<file path="src/rtl/hispi_calib_pkg.sv">
// -----------------------------------------------------------------------------
// hispi_calib_pkg
// Shared types and helpers for the HiSPi lane calibration sequencer.
//   - calib_state_t : sequencer state encoding (explicit, legacy-compatible codes)
//   - calc_center   : window-centre tap from (start, length)
//   - DEF_*         : default parameter values
// -----------------------------------------------------------------------------
package hispi_calib_pkg;

    localparam int unsigned DEF_NUMB_LANE     = 6;
    localparam int unsigned DEF_TAP_WIDTH     = 5;
    localparam int unsigned DEF_SETTLE_CYCLES = 8;
    localparam int unsigned DEF_SAMPLE_CYCLES = 16;
    localparam int unsigned DEF_MIN_WINDOW    = 4;

    typedef enum logic [2:0] {
        StIdle   = 3'd0,
        StLoad   = 3'd1,
        StSettle = 3'd2,
        StSample = 3'd3,
        StEval   = 3'd4,
        StCenter = 3'd5,
        StNext   = 3'd6,
        StDone   = 3'd7
    } calib_state_t;

    // Caller truncates the result to its tap width.
    function automatic int unsigned calc_center(input int unsigned start,
                                                input int unsigned len);
        return start + (len >> 1);
    endfunction

endpackage

</file>
<file path="src/rtl/hispi_calib_window.sv">
// -----------------------------------------------------------------------------
// hispi_calib_window
// Tracks the longest contiguous run of passing taps during one lane's sweep.
// Ports:
//   clk, rst    clock / asynchronous active-high reset
//   clear       drop current and best windows
//   valid       one tap result is presented this cycle
//   pass        tap result (1 = pass)
//   last        this is the top tap; the open window closes here (no wrap)
//   tap         tap index the result belongs to
//   best_start  first tap of the best window so far
//   best_len    length of the best window (TAP_WIDTH+1 bits, never overflows)
// -----------------------------------------------------------------------------
module hispi_calib_window #(
    parameter int unsigned TAP_WIDTH = 5
) (
    input  logic                 clk,
    input  logic                 rst,
    input  logic                 clear,
    input  logic                 valid,
    input  logic                 pass,
    input  logic                 last,
    input  logic [TAP_WIDTH-1:0] tap,
    output logic [TAP_WIDTH-1:0] best_start,
    output logic [TAP_WIDTH:0]   best_len
);

    logic [TAP_WIDTH-1:0] cur_start;
    logic [TAP_WIDTH:0]   cur_len;
    logic [TAP_WIDTH-1:0] nxt_start;
    logic [TAP_WIDTH:0]   nxt_len;
    logic                 close_win;

    // Window state including the current tap; the compare on close uses it so
    // a run ending at the top tap is counted in full.
    always_comb begin
        nxt_start = cur_start;
        nxt_len   = cur_len;
        if (pass) begin
            if (cur_len == '0) begin
                nxt_start = tap;
            end
            nxt_len = cur_len + (TAP_WIDTH+1)'(1);
        end
        close_win = !pass || last;
    end

    always_ff @(posedge clk or posedge rst) begin
        if (rst) begin
            cur_start  <= '0;
            cur_len    <= '0;
            best_start <= '0;
            best_len   <= '0;
        end else if (clear) begin
            cur_start  <= '0;
            cur_len    <= '0;
            best_start <= '0;
            best_len   <= '0;
        end else if (valid) begin
            if (close_win) begin
                // Strict compare: on a tie the earlier window is kept.
                if (nxt_len > best_len) begin
                    best_start <= nxt_start;
                    best_len   <= nxt_len;
                end
                cur_len <= '0;
            end else begin
                cur_start <= nxt_start;
                cur_len   <= nxt_len;
            end
        end
    end

endmodule

</file>
<file path="src/rtl/hispi_lane_calib_ctrl.sv">
// -----------------------------------------------------------------------------
// hispi_lane_calib_ctrl
// Per-lane bit-alignment sequencer for the HiSPi receive datapath. Sweeps each
// lane's input-delay tap, settles, samples pattern_ok, finds the longest
// passing window and loads its centre tap.
// Ports:
//   sysclk, sysrst  clock / asynchronous active-high reset
//   start           one-cycle pulse, calibrate all lanes (ignored while busy)
//   abort           level, stop and return to idle without a done pulse
//   pattern_ok      per-lane training-pattern match
//   tap_value       per-lane tap, lane i at [i*TAP_WIDTH +: TAP_WIDTH]
//   tap_load        per-lane one-cycle load strobe aligned with tap_value
//   busy            calibration in progress
//   done            one-cycle completion pulse
//   lane_fail       sticky per-lane failure, cleared on start
//   eye_width       per-lane best window length (only with HISPI_CALIB_EYE_EN)
// Optional feature macro: HISPI_CALIB_EYE_EN
// -----------------------------------------------------------------------------
module hispi_lane_calib_ctrl
    import hispi_calib_pkg::*;
#(
    parameter int unsigned NUMB_LANE     = DEF_NUMB_LANE,
    parameter int unsigned TAP_WIDTH     = DEF_TAP_WIDTH,
    parameter int unsigned SETTLE_CYCLES = DEF_SETTLE_CYCLES,
    parameter int unsigned SAMPLE_CYCLES = DEF_SAMPLE_CYCLES,
    parameter int unsigned MIN_WINDOW    = DEF_MIN_WINDOW
) (
    input  logic                           sysclk,
    input  logic                           sysrst,
    input  logic                           start,
    input  logic                           abort,
    input  logic [NUMB_LANE-1:0]           pattern_ok,
    output logic [NUMB_LANE*TAP_WIDTH-1:0] tap_value,
    output logic [NUMB_LANE-1:0]           tap_load,
    output logic                           busy,
    output logic                           done,
    output logic [NUMB_LANE-1:0]           lane_fail
`ifdef HISPI_CALIB_EYE_EN
    ,
    output logic [NUMB_LANE*(TAP_WIDTH+1)-1:0] eye_width
`endif
);

    localparam int unsigned LANE_W  = (NUMB_LANE > 1) ? $clog2(NUMB_LANE) : 1;
    localparam int unsigned CNT_MAX = (SETTLE_CYCLES > SAMPLE_CYCLES) ? SETTLE_CYCLES
                                                                      : SAMPLE_CYCLES;
    localparam int unsigned CNT_W   = (CNT_MAX > 1) ? $clog2(CNT_MAX) : 1;

    localparam logic [TAP_WIDTH-1:0] TAP_MAX     = '1;
    localparam logic [LANE_W-1:0]    LANE_LAST   = LANE_W'(NUMB_LANE - 1);
    localparam logic [CNT_W-1:0]     SETTLE_LAST = CNT_W'(SETTLE_CYCLES - 1);
    localparam logic [CNT_W-1:0]     SAMPLE_LAST = CNT_W'(SAMPLE_CYCLES - 1);
    localparam logic [TAP_WIDTH:0]   MIN_LEN     = (TAP_WIDTH+1)'(MIN_WINDOW);

    calib_state_t         state;
    logic [LANE_W-1:0]    lane;
    logic [TAP_WIDTH-1:0] tap;
    logic [CNT_W-1:0]     cnt;
    logic                 pat_acc;

    logic                 win_clear;
    logic                 win_valid;
    logic                 win_last;
    logic [TAP_WIDTH-1:0] best_start;
    logic [TAP_WIDTH:0]   best_len;

    logic                 lane_ok;
    logic                 window_good;
    int unsigned          center;
    logic [TAP_WIDTH-1:0] final_tap;
    logic                 start_ok;

    always_comb begin
        lane_ok     = pattern_ok[lane];
        start_ok    = (state == StIdle) && start && !abort;
        win_clear   = start_ok || ((state == StNext) && !abort);
        win_valid   = (state == StEval) && !abort;
        win_last    = (tap == TAP_MAX);
        window_good = (best_len >= MIN_LEN);
        center      = calc_center(32'(best_start), 32'(best_len));
        final_tap   = window_good ? TAP_WIDTH'(center) : '0;
    end

    hispi_calib_window #(
        .TAP_WIDTH (TAP_WIDTH)
    ) u_window (
        .clk        (sysclk),
        .rst        (sysrst),
        .clear      (win_clear),
        .valid      (win_valid),
        .pass       (pat_acc),
        .last       (win_last),
        .tap        (tap),
        .best_start (best_start),
        .best_len   (best_len)
    );

    always_ff @(posedge sysclk or posedge sysrst) begin
        if (sysrst) begin
            state     <= StIdle;
            lane      <= '0;
            tap       <= '0;
            cnt       <= '0;
            pat_acc   <= 1'b0;
            tap_value <= '0;
            tap_load  <= '0;
            busy      <= 1'b0;
            done      <= 1'b0;
            lane_fail <= '0;
`ifdef HISPI_CALIB_EYE_EN
            eye_width <= '0;
`endif
        end else begin
            tap_load <= '0;
            done     <= 1'b0;
            if ((state != StIdle) && abort) begin
                // Committed taps and lane_fail are left as they are.
                state <= StIdle;
                busy  <= 1'b0;
            end else begin
                case (state)
                    StIdle: begin
                        if (start_ok) begin
                            state     <= StLoad;
                            lane      <= '0;
                            tap       <= '0;
                            cnt       <= '0;
                            lane_fail <= '0;
                            busy      <= 1'b1;
`ifdef HISPI_CALIB_EYE_EN
                            eye_width <= '0;
`endif
                        end
                    end
                    StLoad: begin
                        tap_value[lane*TAP_WIDTH +: TAP_WIDTH] <= tap;
                        tap_load[lane] <= 1'b1;
                        cnt            <= '0;
                        state          <= StSettle;
                    end
                    StSettle: begin
                        if (cnt == SETTLE_LAST) begin
                            cnt     <= '0;
                            pat_acc <= 1'b1;
                            state   <= StSample;
                        end else begin
                            cnt <= cnt + CNT_W'(1);
                        end
                    end
                    StSample: begin
                        // Fixed-length sample; one low cycle fails the tap.
                        pat_acc <= pat_acc & lane_ok;
                        if (cnt == SAMPLE_LAST) begin
                            cnt   <= '0;
                            state <= StEval;
                        end else begin
                            cnt <= cnt + CNT_W'(1);
                        end
                    end
                    StEval: begin
                        if (tap == TAP_MAX) begin
                            state <= StCenter;
                        end else begin
                            tap   <= tap + TAP_WIDTH'(1);
                            state <= StLoad;
                        end
                    end
                    StCenter: begin
                        tap_value[lane*TAP_WIDTH +: TAP_WIDTH] <= final_tap;
                        tap_load[lane] <= 1'b1;
                        if (!window_good) begin
                            lane_fail[lane] <= 1'b1;
                        end
`ifdef HISPI_CALIB_EYE_EN
                        eye_width[lane*(TAP_WIDTH+1) +: (TAP_WIDTH+1)] <= best_len;
`endif
                        state <= StNext;
                    end
                    StNext: begin
                        tap <= '0;
                        if (lane == LANE_LAST) begin
                            state <= StDone;
                        end else begin
                            lane  <= lane + LANE_W'(1);
                            state <= StLoad;
                        end
                    end
                    StDone: begin
                        done  <= 1'b1;
                        busy  <= 1'b0;
                        state <= StIdle;
                    end
                    default: begin
                        state <= StIdle;
                    end
                endcase
            end
        end
    end

endmodule

</file>
<file path="config.mk">
export PLATFORM = ihp-sg13g2
export DESIGN_NAME = hispi_lane_calib_ctrl
export DESIGN_NICKNAME = d
export VERILOG_FILES = /design/src/rtl/hispi_calib_pkg.sv /design/src/rtl/hispi_calib_window.sv /design/src/rtl/hispi_lane_calib_ctrl.sv
export SDC_FILE = /design/constraint.sdc
export NUM_CORES = 1
export LEC_CHECK = 0
export BUFFER_PORTS_ARGS = -buffer_cell sg13g2_buf_2
export CAP_MARGIN = 20
export CORE_UTILIZATION = 50
export DETAILED_ROUTE_END_ITERATION = 6
export PLACE_DENSITY = 0.71
export SETUP_SLACK_MARGIN = 0.05
export SYNTH_ARGS = -nofsm -noshare
export SYNTH_HDL_FRONTEND = slang
export SYNTH_SLANG_ARGS = --single-unit
</file>
<file path="constraint.sdc">
create_clock -name sysclk -period 6.1 [get_ports sysclk]
set_input_delay 1.22 -clock sysclk [delete_from_list [all_inputs] [get_ports sysclk]]
set_output_delay 1.22 -clock sysclk [all_outputs]
set_load 0.005 [all_outputs]
</file>
==> flow_metrics.env, run 1 <==
export IMPL_status="finished with violations"
export IMPL_violations="max-fanout violations"
export IMPL_fin_setup_tns_ns=0
export IMPL_grt_pass1_vias=3508
export IMPL_slowest_stage="buf_1"
export IMPL_ctsResizeCount=0
export IMPL_firstDrtPassIters=4
export IMPL_swShare_pct=22.2
export IMPL_vias=3495
export IMPL_hpwl_um=10400
export IMPL_power_internal_uw=1150
export IMPL_grt_start_max_net_pins=17
export IMPL_drt_antenna_violating_nets=0
export IMPL_finalHoldViolations=0
export IMPL_cp_start_kind="input pin"
export IMPL_period_minus_slack_ns=2.29
export IMPL_synth_simple_area_share_pct=18.7
export IMPL_core_mm2=0.0157
export IMPL_p_comb_share_pct=16.9
export IMPL_ys_seq_area_share_pct=50.4
export IMPL_clk_pin_slew_worst_paths_ns=0.03
export IMPL_io_pins=54
export IMPL_max_freq_mhz=437
export IMPL_crit_fanout=8
export IMPL_drtIter0Drc=212
export IMPL_hold_class="reg -> reg"
export IMPL_portBuffers=53
export IMPL_wl_per_cell_um=25.3
export IMPL_synth_xor_area_share_pct=2.55
export IMPL_pwr_share_clk_pct=23.8
export IMPL_rsz0062_at_grt="no"
export IMPL_fanout_violations=1
export IMPL_routabilityCongestion=0.514
export IMPL_max_clock_path_buffers=2
export IMPL_die_w_um=161
export IMPL_postSynthCellCount=465
export IMPL_gr_total_overflow=0
export IMPL_synth_compound_area_share_pct=13.4
export IMPL_utilization_pct=55.3
export IMPL_end_kind="flop"
export IMPL_cpPeakStageDelay_ns=0.26
export IMPL_yosysMostFrequentCell="dfrbpq_1"
export IMPL_required_ns=6.32
export IMPL_antenna_found_initial=0
export IMPL_ys_types=36
export IMPL_relSlewSlack_pct=88.0
export IMPL_cts_hold_buf=0
export IMPL_synth_mux_area_share_pct=7.07
export IMPL_synth_area_leader_cell="dfrbpq_1"
export IMPL_syn_area_mm2=0.00798
export IMPL_grt_use_total_pct=7.31
export IMPL_drive_gt1_share_pct=14.1
export IMPL_grt_pass1_wl_um=22300
export IMPL_synth_area_top_cells="dfrbpq_1, mux2_1, a21oi_1, o21ai_1, nor2_1"
export IMPL_drv_cap=0
export IMPL_ctsRootBufferMaster="buf_4"
export IMPL_synth_comb_area_leader="simple AND/OR/NAND/NOR gates"
export IMPL_seqPwrFrac_pct=59.3
export IMPL_cts_tree="done"
export IMPL_irDropWorstVdd_v=0.00179
export IMPL_p_leak_uw=0.484
export IMPL_num_tap_cells=0
export IMPL_synth_ff_type="dfrbpq_1"
export IMPL_clk_latency_ns=0.34
export IMPL_slew_violations=0
export IMPL_ys_warn_count=1
export IMPL_die_area_mm2=0.0260
export IMPL_path_class="in -> reg"
export IMPL_finalHoldWorstSlack_ns=0.285
export IMPL_synth_top_area_share_pct=50.4
export IMPL_synth_top_cells_by_count="dfrbpq_1, nor2_1, a21oi_1, o21ai_1, mux2_1"
export IMPL_fin_nets=538
export IMPL_fin_crit_sh_pct=37.5
export IMPL_tightest_slew_ns=0.301
export IMPL_r2r_cells=8
export IMPL_ys_ff_latch=82
export IMPL_routed_via_density=6.47
export IMPL_wl_um=13600
export IMPL_rows=33
export IMPL_p_total_uw=1480
export IMPL_final_area_mm2=0.00867
export IMPL_n_antenna_cell=0
export IMPL_postCtsSetupBuffers=0
export IMPL_p_switching_uw=329
export IMPL_fin_skew_ns=0.00436
export IMPL_drc_errors=0
export IMPL_synth_area_per_cell_um2=17.2
export IMPL_die_h_um=161
export IMPL_path_cells="buf_2 > a21oi_1 > a221oi_1 > nand4_1 > o21ai_1 > buf_1 > mux2_1"
export IMPL_syn_num_nets=475
export IMPL_placed_area_mm2=0.00820
export IMPL_worstPathArrival_ns=2.51
export IMPL_clock_sinks=82
export IMPL_p_per_area_mw_per_mm2=171
export IMPL_htree_levels=4
export IMPL_numCtsBuffers=17
export IMPL_start_util_pct=50.9
export IMPL_hold_path_cell_count=2
export IMPL_area_growth_pct=8.69
export IMPL_setup_viol=0
[final timing paths]
check / startpoint / end / slack (ns)
min in group asynchronous: sysrst / tap_value[15] / 1.18
worst max-delay path: start / u_window.best_start[1] / 3.81
worst max register to register: u_window.cur_len[1] / u_window.best_start[1] / 4.29
worst min register to register: lane_fail[5] / lane_fail[5] / 0.28
max in group asynchronous: sysrst / tap_value[14] / 4.05
worst min-delay path: lane_fail[5] / lane_fail[5] / 0.28
[registers in the layout (all words and copies together) (netlist names), 5 cells and up]
signal,cells
lane_fail,6
tap,5
tap_load,6
tap_value,30
u_window.best_len,6
u_window.best_start,5
u_window.cur_len,6
u_window.cur_start,5
[routing by layer]
| metal | share of wire (%) | wire length, µm | global-route usage, % |
|---|---|---|---|
| Metal2 | 55 | 7530 | 19.2 |
| Metal3 | 42 | 5700 | 10.9 |
| Metal4 | 2.9 | 397 | 0.0699 |
| Metal5 | 0.10 | 14 | 0 |
[final cells by class]
cell class	instances	area (µm²)
clock buffer	17	392
clock inverter	14	76.2
multi-input combinational	319	3330
sequential	82	4020
timing repair buffer	92	764
fill	854	7020
inverter	16	92.5
[stage by stage]
step	setup WS [ns]	cells
2_1_floorplan	3.25	465
5_1_grt	3.71	540
3_5_place_dp	3.47	509
3_3_place_gp	3.55	509
4_1_cts	3.81	540
6_report	3.81	540
[critical path: cells and delay by family]
family          cells  cell delay, ns
compound gates      3            0.57
buf+inv             2            0.36
simple gates        1            0.14
mux                 1            0.22
[cells by family (layout without fill, tap and decap cells)]
family                    count (synthesis)  in the layout
and+or+nand+nor                         168            168
muxes                                    30             30
buffers and inverters                    64            139
xor gates and xnor gates                 14             14
DFF                                      82             82
AOI/OAI and AO/OA                       107            107
[power by group through the flow]
stage / registers, µW / logic [µW] / clock network, µW
floorplan: 866 / 201 / 0
global placement: 884 / 244 / 0
detailed placement: 886 / 251 / 0
CTS: 879 / 252 / 359
global route: 886 / 279 / 380
finish: 879 / 250 / 353
[placed cells by master, fill, tap and decap left out, drive strengths merged]
cell type / netlist / layout
nor2: 48 / 48
xor2: 6 / 6
mux4: 1 / 1
nand3b: 1 / 1
nand2: 23 / 23
buf: 48 / 109
and4: 3 / 3
and2: 15 / 15
mux2: 29 / 29
a221oi: 4 / 4
nor3: 14 / 14
or2: 6 / 6
dfrbpq: 82 / 82
a21o: 15 / 15
nor4: 5 / 5
nand2b: 8 / 8
a21oi: 40 / 40
a22oi: 9 / 9
or3: 2 / 2
nand4: 4 / 4
or4: 4 / 4
nand3: 10 / 10
inv: 16 / 30
nor2b: 21 / 21
and3: 4 / 4
xnor2: 8 / 8
o21ai: 39 / 39
(Power assumes the default switching activity.)
==> run 2: changes to the inputs <==
--- a/config.mk
+++ b/config.mk
@@ -9,7 +9,7 @@
 export CAP_MARGIN = 20
 export CORE_UTILIZATION = 50
 export DETAILED_ROUTE_END_ITERATION = 6
-export PLACE_DENSITY = 0.71
+export PLACE_DENSITY = 0.74
 export SETUP_SLACK_MARGIN = 0.05
 export SYNTH_ARGS = -nofsm -noshare
 export SYNTH_HDL_FRONTEND = slang
==> constraint.sdc (replaced) <==
create_clock -name sysclk -period 1.9 [get_ports sysclk]
set_input_delay 0.38 -clock sysclk [delete_from_list [all_inputs] [get_ports sysclk]]
set_output_delay 0.38 -clock sysclk [all_outputs]
set_load 0.005 [all_outputs]
==> run 2 against run 1 <==
Effect of this change:
- the run still ends with max-fanout violations unresolved
- die area stayed put
- sequential power rose to 3.2 times the previous value
- non-clock buffer count is 6 higher
==> flow_metrics.env, run 2 (synthesis gave the netlist of run 1 again) <==
export IMPL_io_pins=54
export IMPL_grt_pass1_wl_um=22000
export IMPL_relSlewSlack_pct=83.8
export IMPL_grt_use_total_pct=7.12
export IMPL_final_common_cell="dfrbpq_1"
export IMPL_finalHoldViolations=0
export IMPL_cts_hold_buf=0
export IMPL_min_delay_start="abort"
export IMPL_slew_violations=0
export IMPL_max_clock_path_buffers=2
export IMPL_firstDrtPassIters=4
export IMPL_htree_levels=4
export IMPL_cpPeakStageDelay_ns=0.23
export IMPL_mostFrequentLayoutCells="dfrbpq_1, buf_2, nor2_1"
export IMPL_pre_cts_slack_ns=0.214
export IMPL_numCtsBuffers=17
export IMPL_status="finished with violations"
export IMPL_portBuffers=53
export IMPL_drc_errors=0
export IMPL_rr_startpoint="u_window.cur_len[0]"
export IMPL_metal2_length_um=7490
export IMPL_routabilityCongestion=0.503
export IMPL_grt_start_max_net_pins=17
export IMPL_rows=33
export IMPL_clk_pin_slew_worst_paths_ns=0.03
export IMPL_slowest_stage="o21ai_1"
export IMPL_cp_start_kind="flop"
export IMPL_fin_nets=544
export IMPL_crit_fanout=8
export IMPL_wl_um=13500
export IMPL_irDropWorstVdd_v=0.00984
export IMPL_die_area_mm2=0.0260
export IMPL_cts_tree="done"
export IMPL_grt_pass1_vias=3523
export IMPL_fill_cells=847
export IMPL_hold_class="in -> reg"
export IMPL_drv_cap=0
export IMPL_worstPathArrival_ns=1.91
export IMPL_tightest_slew_ns=0.405
export IMPL_p_leak_uw=0.482
export IMPL_fin_skew_ns=0.00488
export IMPL_start_util_pct=50.9
export IMPL_p_per_area_mw_per_mm2=545
export IMPL_fin_setup_tns_ns=0
export IMPL_period_minus_slack_ns=1.70
export IMPL_clk_latency_ns=0.33
export IMPL_violations="max-fanout violations"
export IMPL_path_class="reg -> reg"
export IMPL_cp_common_cell="o21ai_1"
export IMPL_end_kind="flop"
export IMPL_wl_per_cell_um=24.8
export IMPL_num_tap_cells=0
export IMPL_largest_reg_flops=30
export IMPL_r2r_end="u_window.best_start[2]"
export IMPL_ctsRootBufferMaster="buf_4"
export IMPL_fin_crit_sh_pct=89.7
export IMPL_clock_sinks=82
export IMPL_gr_total_overflow=0
export IMPL_antenna_found_initial=0
export IMPL_path_cells="buf_1 > nand4_1 > or3_1 > o21ai_1 > a221oi_1 > o21ai_1 > buf_2 > mux2_1"
export IMPL_hold_path_endpoint="done"
export IMPL_hold_path_cell_count=3
export IMPL_dr_wl_metal3_um=5760
export IMPL_utilization_pct=55.6
export IMPL_drive_gt1_share_pct=14.7
export IMPL_die_h_um=161
export IMPL_finalWorstSetupSlack_ns=0.196
export IMPL_hpwl_um=10300
export IMPL_rsz0062_at_grt="no"
export IMPL_r2r_cells=8
export IMPL_fanout_violations=1
export IMPL_drt_antenna_violating_nets=0
export IMPL_core_mm2=0.0157
export IMPL_required_ns=2.11
export IMPL_routed_via_density=6.32
export IMPL_setup_viol=0
export IMPL_regMostFlops="tap_value"
export IMPL_max_freq_mhz=587
export IMPL_drtIter0Drc=142
export IMPL_die_w_um=161
export IMPL_r2r_slack_ns=0.20
export IMPL_vias=3448
export IMPL_n_antenna_cell=0
export IMPL_route_metal4_wl_um=266
export IMPL_area_growth_pct=9.32
[run 2: worst max path at each step]
stage,startpoint,endpoint,slack [ns],depth (start not counted)
6_report,u_window.cur_len[0],u_window.best_start[2],0.20,8
4_1_cts,pat_acc,u_window.best_start[2],0.20,7
2_1_floorplan,abort,u_window.best_start[3],0.45,8
3_3_place_gp,start,u_window.best_len[3],0.25,7
3_5_place_dp,start,u_window.best_start[2],0.21,7
5_1_grt,u_window.cur_len[0],u_window.best_start[2],0.09,8
[run 2: timing repair]
action / CTS / global route
endpoints found under the setup margin: 0 / 1
hold endpoints to repair: 0 / 0
setup buffers: 0 / 0
resized for setup: 0 / 1
[run 2: worst max-delay path, delay by kind of cell (launching register included)]
kind / cells / cell delay (ns)
mux: 1 / 0.19
flops: 1 / 0.21
simple gates: 2 / 0.39
compound gates: 3 / 0.40
buf+inv: 2 / 0.38
[run 2: area by class of cell]
class	count	area, µm²	share of cell area [%]
Inverter	16	94.3	1.08
Clock buffer	17	392	4.49
Clock inverter	14	76.2	0.874
Timing Repair Buffer	98	811	9.30
Sequential cell	82	4020	46.1
Multi-Input combinational cell	319	3330	38.2
[run 2: per-layer routing]
metal   part of all wire (%)  global-route usage [%]  vias up
Metal3                    43                    10.9       52
Metal4                   2.0                       0        0
Metal2                    55                    18.5     1595
Metal1                     -                       -     1801
Metal5                     0                       0        -
[run 2: per-stage QoR]
stage	area (µm²)	cells	hold WS, ns	power, µW
2_1_floorplan	7980	465	0.269	3420
3_3_place_gp	8250	515	0.275	3620
3_5_place_dp	8250	515	0.277	3650
4_1_cts	8720	546	0.275	4780
5_1_grt	8720	546	0.268	4960
6_report	8720	546	0.284	4760
[run 2: power breakdown]
group / switching, µW / internal, µW / total (µW)
Combinational: 438 / 373 / 811
Sequential: 143 / 2680 / 2820
Clock: 468 / 656 / 1120
==> run 3: changes to the inputs <==
--- a/config.mk
+++ b/config.mk
@@ -5,11 +5,13 @@
 export SDC_FILE = /design/constraint.sdc
 export NUM_CORES = 1
 export LEC_CHECK = 0
+export ABC_AREA = 1
+export ABC_CLOCK_PERIOD_IN_PS = 1900
 export BUFFER_PORTS_ARGS = -buffer_cell sg13g2_buf_2
 export CAP_MARGIN = 20
 export CORE_UTILIZATION = 50
 export DETAILED_ROUTE_END_ITERATION = 6
-export PLACE_DENSITY = 0.74
+export PLACE_DENSITY = 0.75
 export SETUP_SLACK_MARGIN = 0.05
 export SYNTH_ARGS = -nofsm -noshare
 export SYNTH_HDL_FRONTEND = slang
==> run 3 against run 2 <==
Effect of this change:
- the flow still finishes with violations (max-fanout violations)
- worst hold slack lost 0.072 ns
- sequential cell count unchanged
- synthesized cell count fell by 0.86%
- clock power about the same
- power increased by 24%
- clock skew is 0.00058 ns higher
- critical path depth is 7 higher
- combinational power up 84%
- sequential share of layout area increased by 2.5 points
- design area down 5.1%
- utilization increased by 3.5 points
- sequential power rose by 16%
- critical path type unchanged
- critical endpoint is now u_window.best_start[3]
==> flow_metrics.env, run 3 <==
export IMPL_p_leak_uw=0.401
export IMPL_placed_area_mm2=0.00781
export IMPL_final_area_mm2=0.00828
export IMPL_synth_area_top_cells="dfrbpq_1, nand2_1, a21oi_1, nor2_1, o21ai_1"
export IMPL_crit_start="u_window.cur_len[0]"
export IMPL_path_class="reg -> reg"
export IMPL_grt_pass1_vias=3431
export IMPL_io_pins=54
export IMPL_routed_via_density=5.89
export IMPL_path_cells="nand2_1 > nor2b_1 > nand3_1 > nand2_1 > nor2b_1 > nor2b_1 > nand2_1 > nand2_1 > nand2_1 > nand2_1 > nand2_1 > nand2_2 > buf_1 > nand2_1 > nand2_1"
export IMPL_synth_ff_type="dfrbpq_1"
export IMPL_p_switching_uw=1600
export IMPL_synth_compound_area_share_pct=12.2
export IMPL_relSlewSlack_pct=83.0
export IMPL_metal2_length_um=6910
export IMPL_drc_errors=0
export IMPL_crit_fanout=8
export IMPL_htree_levels=4
export IMPL_ys_types=28
export IMPL_max_freq_mhz=642
export IMPL_wl_per_cell_um=22.5
export IMPL_end_kind="flop"
export IMPL_max_clock_path_buffers=2
export IMPL_drive_gt1_share_pct=14.8
export IMPL_irDropWorstVdd_v=0.00599
export IMPL_cpPeakStageDelay_ns=0.25
export IMPL_clock_sinks=82
export IMPL_cp_num_buf_inv=1
export IMPL_antenna_found_initial=0
export IMPL_dr_wl_metal3_um=5710
export IMPL_cp_start_kind="flop"
export IMPL_fin_cells=569
export IMPL_cts_hold_buf=0
export IMPL_gr_total_overflow=0
export IMPL_rsz0062_at_grt="no"
export IMPL_fin_skew_ns=0.00547
export IMPL_rows=31
export IMPL_mostFrequentLayoutCells="nand2_1, dfrbpq_1, inv_1"
export IMPL_num_tap_cells=0
export IMPL_regMostFlops="tap_value"
export IMPL_synth_area_leader_cell="dfrbpq_1"
export IMPL_p_per_area_mw_per_mm2=711
export IMPL_critical_path_depth=15
export IMPL_final_common_cell="nand2_1"
export IMPL_synth_area_per_cell_um2=15.6
export IMPL_start_util_pct=51.3
export IMPL_fanout_violations=1
export IMPL_ys_warn_count=1
export IMPL_swShare_pct=27.1
export IMPL_postCtsSetupBuffers=0
export IMPL_ctsResizeCount=0
export IMPL_multi_input_area_mm2=0.00273
export IMPL_synth_xor_area_share_pct=1.82
export IMPL_finalHoldViolations=0
export IMPL_clk_pin_slew_worst_paths_ns=0.04
export IMPL_slew_violations=0
export IMPL_drv_cap=0
export IMPL_dp_cells=538
export IMPL_required_ns=2.12
export IMPL_synth_mux_area_share_pct=1.51
export IMPL_vias=3351
export IMPL_fin_nets=567
export IMPL_r2r_cells=15
export IMPL_die_h_um=155
export IMPL_drt_antenna_violating_nets=0
export IMPL_period_minus_slack_ns=1.56
export IMPL_slowest_stage="dfrbpq_1"
export IMPL_drtIter0Drc=147
export IMPL_worstPathArrival_ns=1.77
export IMPL_wl_um=12800
export IMPL_cp_common_cell="nand2_1"
export IMPL_grt_start_max_net_pins=17
export IMPL_hold_path_cell_count=2
export IMPL_fin_crit_sh_pct=81.9
export IMPL_status="finished with violations"
export IMPL_fill_cells=748
export IMPL_grt_pass1_wl_um=21000
export IMPL_tightest_slew_ns=0.426
export IMPL_p_comb_share_pct=25.2
export IMPL_synth_simple_area_share_pct=22.4
export IMPL_synth_top_cells_by_count="nand2_1, dfrbpq_1, inv_1"
export IMPL_cts_tree="done"
export IMPL_ys_seq_area_share_pct=55.9
export IMPL_seqPwrFrac_pct=55.6
export IMPL_routabilityCongestion=0.443
export IMPL_rr_startpoint="u_window.cur_len[0]"
export IMPL_ys_ff_latch=82
export IMPL_firstDrtPassIters=4
export IMPL_largest_reg_flops=30
export IMPL_route_metal4_wl_um=190
export IMPL_n_antenna_cell=0
export IMPL_hold_class="in -> reg"
export IMPL_ctsRootBufferMaster="buf_4"
export IMPL_hpwl_um=9870
export IMPL_synth_top_area_share_pct=55.9
export IMPL_violations="max-fanout violations"
export IMPL_setup_viol=0
export IMPL_grt_use_total_pct=7.59
export IMPL_postSynthCellCount=461
export IMPL_area_growth_pct=15.2
export IMPL_synth_comb_area_leader="simple AND/OR/NAND/NOR gates"
export IMPL_numCtsBuffers=17
export IMPL_syn_area_mm2=0.00719
export IMPL_die_area_mm2=0.0240
export IMPL_pwr_share_clk_pct=19.2
export IMPL_fin_setup_tns_ns=0
export IMPL_power_internal_uw=4290
export IMPL_clk_latency_ns=0.34
export IMPL_die_w_um=155
export IMPL_crit_family="simple AND/OR/NAND/NOR gates"
export IMPL_core_mm2=0.0140
export IMPL_min_delay_start="abort"
export IMPL_yosysMostFrequentCell="nand2_1"
export IMPL_portBuffers=53
export IMPL_syn_num_nets=471
export IMPL_ff_latch_area_mm2=0.00402
## run 3: cell count changes in the layout (fill, tap and decap cells not counted), sizes merged, moves of 4 or more
cell | previous run | this run
or2 | 6 | 0
nor2b | 21 | 7
and2 | 15 | 2
a21o | 15 | 0
a21oi | 40 | 48
inv | 30 | 75
nor2 | 48 | 53
nand2 | 23 | 94
nand3 | 10 | 21
buf | 115 | 101
or4 | 4 | 0
mux2 | 29 | 6
## run 3: layout make-up
class	instances	share of cell area, %
sequential	82	48.5
multi-input combinational	311	33.0
timing repair buffer	84	8.72
clock buffer	17	4.73
inverter	61	4.16
clock inverter	14	0.920
## run 3: per-stage QoR
step	util, %	hold slack, ns	worst slack, ns	total power (µW)
floorplan	-	0.263	0.598	4300
global placement	55.8	0.277	0.394	4740
detailed placement	55.8	0.277	0.352	4780
CTS	59.1	0.195	0.332	5920
global route	59.1	0.185	0.138	6230
finish	59.1	0.212	0.343	5890
## run 3: metal layers
layer	global-route usage [%]	part of all wire (%)
Metal5	0	0
Metal4	0	1.5
Metal2	19.3	54
Metal3	11.9	45
## run 3: logic make-up after synthesis
family	after synthesis
simple gates	202
compound gates	94
mux	6
buf+inv	68
xor+xnor	9
flops	82
## run 3: power by group through the flow
stage          Sequential (µW)  Clock, µW  Combinational [µW]
2_1_floorplan             3250          0                1050
3_3_place_gp              3290          0                1450
3_5_place_dp              3300          0                1480
4_1_cts                   3270       1150                1490
5_1_grt                   3310       1220                1700
6_report                  3270       1130                1490
## run 3: path summary, 6_finish.rpt
kind | endpoint | slack [ns]
worst min register to register | lane_fail[4] | 0.28
worst max-delay path | u_window.best_start[3] | 0.34
max in group asynchronous | u_window.best_start[3] | 1.06
worst min-delay path | done | 0.21
min in group asynchronous | tap_load[3] | 0.32
worst max register to register | u_window.best_start[3] | 0.34
